File: config.mk
export PLATFORM = asap7
export DESIGN_NAME = sound_scheduler
export DESIGN_NICKNAME = d
export VERILOG_FILES = /design/src/rtl/sound_pkg.sv /design/src/rtl/sound_prio_pick.sv /design/src/rtl/sound_scheduler.sv
export SDC_FILE = /design/constraint.sdc
export NUM_CORES = 1
export LEC_CHECK = 0
export BUFFER_PORTS_ARGS = -buffer_cell BUFx2_ASAP7_75t_R
export CAP_MARGIN = 20
export CORE_MARGIN = 2.5
export CORE_UTILIZATION = 45
export CORNER = TC
export CTS_CLUSTER_SIZE = 40
export DETAILED_ROUTE_END_ITERATION = 16
export GPL_ROUTABILITY_DRIVEN = 1
export HOLD_SLACK_MARGIN = 12.0
export PLACE_DENSITY = 0.63
export SYNTH_ARGS = -nofsm -noshare
export SYNTH_HDL_FRONTEND = slang
export SYNTH_SLANG_ARGS = --single-unit
File: constraint.sdc
# times in ps, capacitances in fF
create_clock -name clk -period 870 [get_ports clk]
set_input_delay 174 -clock clk [delete_from_list [all_inputs] [get_ports clk]]
set_output_delay 174 -clock clk [all_outputs]
set_load 5 [all_outputs]
File: src/rtl/sound_pkg.sv
// ----------------------------------------------------------------------------
// sound_pkg
// Shared definitions for the sound-effect scheduler:
//   - sound code constants (0 = no sound, 1..7 = effects)
//   - fixed issue priority table, index 0 = highest priority
//   - scheduler FSM state encoding
//   - small helper to count set bits in a request mask
// ----------------------------------------------------------------------------
package sound_pkg;

    localparam int NUM_SND = 7;

    localparam logic [2:0] SND_NONE      = 3'd0;
    localparam logic [2:0] SND_SELECT    = 3'd1;
    localparam logic [2:0] SND_CANCEL    = 3'd2;
    localparam logic [2:0] SND_MOVE      = 3'd3;
    localparam logic [2:0] SND_CAPTURE   = 3'd4;
    localparam logic [2:0] SND_ILLEGAL   = 3'd5;
    localparam logic [2:0] SND_PROMOTION = 3'd6;
    localparam logic [2:0] SND_GAMEOVER  = 3'd7;

    // Packed concatenation puts the last element at index 0, so index 0
    // (game over) is the most urgent and index 6 (select) the least.
    localparam logic [NUM_SND-1:0][2:0] PRIO_ORDER = {
        SND_SELECT, SND_CANCEL, SND_MOVE, SND_CAPTURE,
        SND_PROMOTION, SND_ILLEGAL, SND_GAMEOVER
    };

    typedef enum logic [2:0] {
        ST_IDLE,
        ST_ISSUE,
        ST_WAIT_START,
        ST_WAIT_DONE,
        ST_GAP
    } state_t;

    function automatic logic [3:0] popcnt7(input logic [NUM_SND-1:0] v);
        logic [3:0] n;
        n = '0;
        for (int i = 0; i < NUM_SND; i++) begin
            n = n + {3'b000, v[i]};
        end
        return n;
    endfunction

endpackage

File: src/rtl/sound_prio_pick.sv
// ----------------------------------------------------------------------------
// sound_prio_pick
// Combinational fixed-priority pick over the pending request mask.
// Ports:
//   i_mask  [6:0]  pending mask, bit i-1 = sound code i
//   o_code  [2:0]  highest-priority pending code (0 when mask is empty)
//   o_clr   [6:0]  one-hot mask of the picked bit (0 when mask is empty)
// ----------------------------------------------------------------------------
module sound_prio_pick
    import sound_pkg::*;
(
    input  logic [NUM_SND-1:0] i_mask,
    output logic [2:0]         o_code,
    output logic [NUM_SND-1:0] o_clr
);

    // Walk from lowest to highest priority so the last hit wins.
    always_comb begin
        o_code = SND_NONE;
        o_clr  = '0;
        for (int i = NUM_SND - 1; i >= 0; i--) begin
            if (i_mask[PRIO_ORDER[3'(i)] - 3'd1]) begin
                o_code = PRIO_ORDER[3'(i)];
                o_clr  = '0;
                o_clr[PRIO_ORDER[3'(i)] - 3'd1] = 1'b1;
            end
        end
    end

endmodule

File: src/rtl/sound_scheduler.sv
// ----------------------------------------------------------------------------
// sound_scheduler
// Coalesces sound-effect requests into a pending mask and issues them one at
// a time, highest priority first, to a single sound player.
// Ports:
//   clk           system clock
//   rstn          asynchronous active-low reset
//   req   [6:0]   request pulses, bit i-1 requests code i
//   mute          discards pending requests and blocks new issues
//   player_busy   player start/busy feedback
//   sound_code    code presented to the player, changes only on issue
//   play_sound    one-cycle issue pulse
//   pending [6:0] current pending mask
//   active        high from issue until the post-play gap has elapsed
//   timeout_err   one-cycle pulse when the player fails to start
//   coalesce_cnt  saturating count of requests merged into a pending bit
//   timeout_cnt   saturating count of start timeouts
// ----------------------------------------------------------------------------
module sound_scheduler
    import sound_pkg::*;
#(
    parameter int START_TIMEOUT = 16,
    parameter int GAP_CYCLES    = 1000000,
    parameter int CNT_W         = 8
) (
    input  logic               clk,
    input  logic               rstn,
    input  logic [6:0]         req,
    input  logic               mute,
    input  logic               player_busy,
    output logic [2:0]         sound_code,
    output logic               play_sound,
    output logic [6:0]         pending,
    output logic               active,
    output logic               timeout_err,
    output logic [CNT_W-1:0]   coalesce_cnt,
    output logic [CNT_W-1:0]   timeout_cnt
);

    // One timer serves both the start timeout and the gap; size it for the
    // larger of the two.
    localparam int TMR_MAX = (START_TIMEOUT > GAP_CYCLES) ? START_TIMEOUT : GAP_CYCLES;
    localparam int TMR_W   = $clog2(TMR_MAX + 1);
    localparam logic [TMR_W-1:0] START_LAST = TMR_W'((START_TIMEOUT > 0) ? START_TIMEOUT - 1 : 0);
    // GAP_CYCLES=0 still spends one cycle in GAP, so its last count is 0.
    localparam logic [TMR_W-1:0] GAP_LAST   = TMR_W'((GAP_CYCLES > 0) ? GAP_CYCLES - 1 : 0);

    function automatic logic [CNT_W-1:0] sat_add(input logic [CNT_W-1:0] a,
                                                 input logic [3:0]       b);
        logic [CNT_W+3:0] s;
        s = {4'b0000, a} + {{CNT_W{1'b0}}, b};
        return (|s[CNT_W+3:CNT_W]) ? '1 : s[CNT_W-1:0];
    endfunction

    state_t              r_state;
    state_t              w_state_nxt;
    logic [TMR_W-1:0]    r_timer;
    logic [TMR_W-1:0]    w_timer_nxt;
    logic [NUM_SND-1:0]  r_pending;
    logic [NUM_SND-1:0]  r_clr;
    logic [2:0]          r_code;
    logic                r_play;
    logic                r_terr;
    logic                r_active;
    logic [CNT_W-1:0]    r_coal_cnt;
    logic [CNT_W-1:0]    r_tout_cnt;

    logic [2:0]          w_pick_code;
    logic [NUM_SND-1:0]  w_pick_clr;
    logic [NUM_SND-1:0]  w_clear;
    logic [NUM_SND-1:0]  w_pend_nxt;
    logic [NUM_SND-1:0]  w_coal_bits;
    logic                w_issue;
    logic                w_timeout;

    sound_prio_pick u_pick (
        .i_mask (r_pending),
        .o_code (w_pick_code),
        .o_clr  (w_pick_clr)
    );

    // The issued bit is cleared at the end of the ISSUE cycle using the mask
    // captured with the code, so a request arriving in between cannot change
    // which bit gets cleared. A req on that same bit re-sets it.
    assign w_clear     = (r_state == ST_ISSUE) ? r_clr : '0;
    assign w_pend_nxt  = mute ? '0 : ((r_pending & ~w_clear) | req);
    assign w_coal_bits = mute ? '0 : (req & r_pending & ~w_clear);

    always_comb begin
        w_state_nxt = r_state;
        w_timer_nxt = r_timer;
        w_issue     = 1'b0;
        w_timeout   = 1'b0;
        case (r_state)
            ST_IDLE: begin
                if ((|r_pending) && !mute && !player_busy) begin
                    w_state_nxt = ST_ISSUE;
                    w_issue     = 1'b1;
                    w_timer_nxt = '0;
                end
            end
            ST_ISSUE: begin
                // Timer counts cycles since the play pulse, so the ISSUE
                // cycle itself is count 0.
                w_state_nxt = ST_WAIT_START;
                w_timer_nxt = r_timer + 1'b1;
            end
            ST_WAIT_START: begin
                if (player_busy) begin
                    w_state_nxt = ST_WAIT_DONE;
                end else if (r_timer == START_LAST) begin
                    w_state_nxt = ST_GAP;
                    w_timeout   = 1'b1;
                    w_timer_nxt = '0;
                end else begin
                    w_timer_nxt = r_timer + 1'b1;
                end
            end
            ST_WAIT_DONE: begin
                if (!player_busy) begin
                    w_state_nxt = ST_GAP;
                    w_timer_nxt = '0;
                end
            end
            ST_GAP: begin
                if (r_timer == GAP_LAST) begin
                    w_state_nxt = ST_IDLE;
                end else begin
                    w_timer_nxt = r_timer + 1'b1;
                end
            end
            default: begin
                w_state_nxt = ST_IDLE;
                w_timer_nxt = '0;
            end
        endcase
    end

    always_ff @(posedge clk or negedge rstn) begin
        if (!rstn) begin
            r_state    <= ST_IDLE;
            r_timer    <= '0;
            r_pending  <= '0;
            r_clr      <= '0;
            r_code     <= SND_NONE;
            r_play     <= 1'b0;
            r_terr     <= 1'b0;
            r_active   <= 1'b0;
            r_coal_cnt <= '0;
            r_tout_cnt <= '0;
        end else begin
            r_state    <= w_state_nxt;
            r_timer    <= w_timer_nxt;
            r_pending  <= w_pend_nxt;
            r_play     <= w_issue;
            r_terr     <= w_timeout;
            r_active   <= (w_state_nxt != ST_IDLE);
            r_coal_cnt <= sat_add(r_coal_cnt, popcnt7(w_coal_bits));
            if (w_issue) begin
                r_code <= w_pick_code;
                r_clr  <= w_pick_clr;
            end
            if (w_timeout) begin
                r_tout_cnt <= sat_add(r_tout_cnt, 4'd1);
            end
        end
    end

    assign sound_code   = r_code;
    assign play_sound   = r_play;
    assign pending      = r_pending;
    assign active       = r_active;
    assign timeout_err  = r_terr;
    assign coalesce_cnt = r_coal_cnt;
    assign timeout_cnt  = r_tout_cnt;

endmodule

-- Word level (Yosys, flattened, before mapping)
Cells that the tools add are included.
- bits in registers: 59
- bits of input ports: 11
- logic and storage cells: 74
- output and inout port bits: 29
- mux-type cells: 30
- eq/ne operators: 10
- add/sub/neg operators: 9
- bitwise gates (word level): 5
- reduce and logical (&&, ||, !) cells: 10
- operators with widths (cell ; count):
    20-bit 2-to-1 mux ; 5
    20-bit one-hot mux with 5 select lines ; 1
    7-bit 2-to-1 mux ; 4
    3-bit 2-to-1 mux ; 9
    7-bit bitwise AND ; 3
    20-bit by 1-bit adder with 20-bit output, second input constant ; 1
    20-bit == test, second input constant ; 1
    20-bit by 4-bit == test with 1-bit output, second input constant ; 1
    8-bit 2-to-1 mux ; 2
    3-bit one-hot mux with 5 select lines ; 1
    4-bit by 1-bit adder with 4-bit output ; 3
    6-bit 2-to-1 mux ; 2
    8-bit by 1-bit adder with 9-bit output, second input constant ; 1
    8-bit by 4-bit adder with 9-bit output ; 1
    2-bit != test, second input constant ; 4
    4-bit OR reduction ; 2
    7-bit inverter ; 1
    7-bit OR ; 1
    7-bit OR reduction ; 1
    3-bit by 2-bit == test with 1-bit output, second input constant ; 2
    1-bit 2-to-1 mux ; 5
    3-bit by 1-bit adder with 4-bit output ; 1
    4-bit 2-to-1 mux ; 1
    4-bit AND reduction ; 1
    8 further kinds ; 10

-- Depth between registers and ports, before layout
- depth in word-level cells: 14
- mapped depth: 18

-- Cells and area by module
A second synthesis with hierarchy kept.
- cells, all modules: 347
- area total of the unflattened synthesis: 49.441 sq um
- modules (own cells, without submodules) (module ; area each (sq um) ; instances ; cells an instance):
    sound_scheduler ; 48.318 ; 1 ; 332
    sound_prio_pick ; 1.123 ; 1 ; 15

-- Worst setup path before layout
OpenSTA, ideal clock, no wires.
- kind: input to register
- from: in mute
- to: reg r_coal_cnt[5] (netlist: coalesce_cnt[5])
- stages on the path: 17
- slack: 139.0 ps
- required time: 844.2 ps
- buffers on the path: 1
- arrival time: 705.2 ps
- library setup time: 25.8 ps
- cell sequence: INVx1 AND3x1 FAx1 INVx1 FAx1 INVx1 FAx1 OR2x2 BUFx2 OR3x1 FAx1 INVx1 MAJx2 NOR3x1 OR2x2 AOI211x1 AOI21x1
- word-level cells in the longest chain between the ends: 10
- RTL lines (item ; line ; RTL):
    start: declaration ; sound_scheduler.sv:29 ; input logic mute,
    7-bit 2-to-1 mux * ; sound_scheduler.sv:87 ; assign w_coal_bits = mute ? '0 : (req & r_pending & ~w_clear);
    1-bit by 1-bit adder with 2-bit output ; sound_pkg.sv:41 ; n = n + {3'b000, v[i]};
    2-bit by 1-bit adder with 3-bit output ; sound_pkg.sv:41 ;
    3-bit by 1-bit adder with 4-bit output ; sound_pkg.sv:41 ;
    4-bit by 1-bit adder with 4-bit output (2 in a row) ; sound_pkg.sv:41 ;
    4-bit by 1-bit adder with 4-bit output * ; sound_pkg.sv:41 ;
    8-bit by 4-bit adder with 9-bit output * ; sound_scheduler.sv:51 ; s = {4'b0000, a} + {{CNT_W{1'b0}}, b};
    4-bit OR reduction ; sound_scheduler.sv:52 ; return (|s[CNT_W+3:CNT_W]) ? '1 : s[CNT_W-1:0];
    8-bit 2-to-1 mux * ; sound_scheduler.sv:52 ;
    end signal: assignment ; sound_scheduler.sv:158 ; r_coal_cnt <= sat_add(r_coal_cnt, popcnt7(w_coal_bits));
    end: declaration ; sound_scheduler.sv:65 ; logic [CNT_W-1:0] r_coal_cnt;
Mark *: on every way between the ends. The rest lies on a longest branch, timed or not.
A chain may end at the register's enable or synchronous reset.

-- Worst setup path after layout
Same ends and word-level chain as after synthesis.

==> results by group <==
Run status
  – Status: complete, no violations

Logic synthesis
  – Simple-gate portion of the synthesized area: 0.2498
  – Yosys top cell by area: DFFASRHQNx1
  – Most numerous cell in the Yosys netlist: DFFASRHQNx1
  – Asr flop ratio synth: 1.000
  – Compound-Gate Fraction of Synth Area: 0.1873
  – Xor/xnor cell area share of the yosys netlist: 0.02961
  – Top cells by area, synth: DFFASRHQNx1 (44%), AND3x1 (4.7%), INVx1 (4.5%)
  – Synth top area share: 0.4355
  – Commonest cells post-synth: DFFASRHQNx1 (56), INVx1 (50), AND3x1 (26), OR3x1 (25), OA21x2 (20)
  – Synthesized area: 48.74 um2
  – Distinct cells, synth: 37
  – Largest family of logic cells by synthesized area: simple AND/OR/NAND/NOR gates
  – Gate count of the mapped netlist: 344
  – Yosys reg bits: 56
  – Most frequently used flop master after synthesis: DFFASRHQNx1
  – Avg Inst Size Synth: 0.1417 um2
  – Synthesized-area fraction occupied by adder cells: 0.02214
  – Syn. warnings: 1
  – Register area share after synthesis: 0.4355

Route
  – DR iter-0 viols: 60
  – ANT nets after route: 0
  – Vias/cell: 6.525
  – DR WL/cell: 1.761 um
  – First-pass DRT Iterations: 3
  – Drt total wl: 886 um
  – Via count: 3282
  – DRC: 0

Global route
  – First-pass GRT wire length: 1452 um
  – Vias in the first global route: 2920
  – GRT Total Usage: 0.04500
  – Remaining Overflow, GRT: 0
  – Largest net degree at the start of global routing: 57

Floorplan
  – Starting Density: 0.4706
  – FP Rows: 37
  – Core Region: 103.6 um2
  – I/O pin count: 40
  – Die footprint: 237.4 um2
  – DIE HEIGHT: 15.41 um
  – Die width: 15.41 um

Layout
  – Fin util: 0.5351
  – Layout Cells excl Fill: 503
  – Share of layout cells above drive strength 1: 0.2844
  – # fillers: 563
  – Nets@finish: 444
  – Syn-to-layout area delta: 13.70%
  – Ant. Diodes: 0
  – Multi-input logic area: 23.82 um2
  – Sequential cell area: 21.23 um2

Run
  – Max cap viols: 0

Setup path
  – Startpoint Class: input pin
  – Critical path class: in -> reg
  – Largest stage delay, worst path: 101 ps
  – CP arrival: 804 ps
  – Setup crit end kind: flip-flop
  – CP cell instances: BUFx2 -> INVx1 -> AND3x1 -> FAx1 -> INVx1 -> FAx1 -> INVx1 -> FAx1 -> OR2x2 -> OR3x1 -> FAx1 -> INVx1 -> MAJx2 -> NOR3x1 -> OR2x2 -> AOI211x1 -> AOI21x1
  – Crit-path slowest cell: FAx1
  – CP Data Required Time: 908 ps
  – Crit Path Max Fanout: 9

Clocking
  – Post-cts sizing count: 0
  – Num CTS Buffers: 5
  – Postcts setup bufs: 0
  – Clock Path Buffers: 2
  – Clock-pin slew on the worst setup and hold paths: 44 ps
  – CTS tree: built
  – Worst-Skew Late Latency: 60 ps
  – CTS H-tree lvls: 2
  – Clk sinks: 56
  – Clock Root Buffer: BUFx2
  – Hold_buf cts: 0

Hold path
  – Worst min-delay path class: reg -> reg

STA
  – Slew headroom: 0.1964
  – Final slew viol count: 0
  – Final hold vios: 0
  – Hold WS: 54.64 ps
  – Crit share post-route: 0.8798
  – Final Setup Violations: 0
  – Max Fclk: 1307 MHz
  – Clock Skew: 7.485 ps
  – Worst slew pin tran: 257.2 ps
  – Post-layout min period: 765.4 ps
  – Fin Setup TNS: 0 ps
  – RSZ-0062 raised after global routing: no

Pwr
  – P_leak: 38.63 nW
  – PwrDens: 4687 nW/um2
  – Total Power: 0.2597 mW
  – VDD IR-drop max: 1.657 mV

Placement
  – Number of cells after detailed placement: 496
  – GP Congestion: 0.5444
  – DP HPWL: 687.8 um
  – PortBufs: 39
[stage by stage]
step	cell area [um2]	setup WS (ps)
2_1_floorplan	51.15	139.0
3_3_place_gp	54.78	51.70
3_5_place_dp	54.78	37.08
4_1_cts	55.42	105.7
5_1_grt	55.42	72.10
6_report	55.42	104.6
[final cells by class]
class	instances	area share
Timing Repair Buffer	40	0.05288
Multi-Input combinational cell	220	0.4299
Inverter	50	0.03946
Tap cell	74	0.03894
Sequential cell	56	0.3831
Tie cell	56	0.04420
Clock buffer	7	0.01158
[critical path: cells and delay by family]
family          cells  cell delay (ps)
fa+ha+maj           5              335
simple gates        5              166
buf+inv             5               97
compound gates      2               29
[path summary, 6_finish.rpt]
kind / startpoint / to / slack [ps] / cells past startpoint
min reg2reg: r_clr[4]$_DFFE_PN0P_ / r_clr[4]$_DFFE_PN0P_ / 55 / 1
min in group asynchronous: rstn / coalesce_cnt[7]$_DFF_PN0_ / 152 / 1
min: r_clr[4]$_DFFE_PN0P_ / r_clr[4]$_DFFE_PN0P_ / 55 / 1
max in group asynchronous: rstn / pending[3]$_DFF_PN0_ / 659 / 1
max: mute / coalesce_cnt[5]$_DFF_PN0_ / 105 / 17
max reg2reg: pending[2]$_DFF_PN0_ / coalesce_cnt[5]$_DFF_PN0_ / 177 / 16
[where the power goes]
part           leakage (nW)  internal (mW)  switching (mW)  total (mW)
Combinational          28.6         0.0565          0.0711       0.128
Clock                 0.716         0.0118          0.0224      0.0342
Sequential             9.28         0.0789          0.0190      0.0979
Total                  38.6          0.147           0.112       0.260
[sequential cells by signal (all words and copies together) (netlist names)]
name and flops:
pending 7, play_sound 1, timeout_err 1, r_state 3
sound_code 3, active 1, r_timer 20, coalesce_cnt 8
r_clr 4, timeout_cnt 8
[cells in the final DEF, fill, tap and decap left out, types with 9 or more instances in the layout]
cell	instances
OAI21x1	17
AND3x1	26
NOR2x1	10
TIEHIx1	56
AO21x1	11
DFFASRHQNx1	56
BUFx2	45
AOI21x1	10
OR2x2	18
NAND2x1	11
INVx1	50
OA21x2	20
OR3x1	25
XNOR2x2	9
OR4x1	13
[per-layer routing]
layer  share of wire  wire length [um]  track usage
M2              0.43               384       0.1108
M4             0.089                79      0.01958
M7                 0                 0            0
M5             0.025                22      0.01169
M3              0.45               400      0.07872
M6                 0                 0            0
[kinds of logic after synthesis]
group	Yosys count
simple gates	128
compound gates	77
buf+inv	67
flops	56
xor+xnor	9
fa+ha+maj	6
other cells	1
Power figures use the tool's default switching activity.
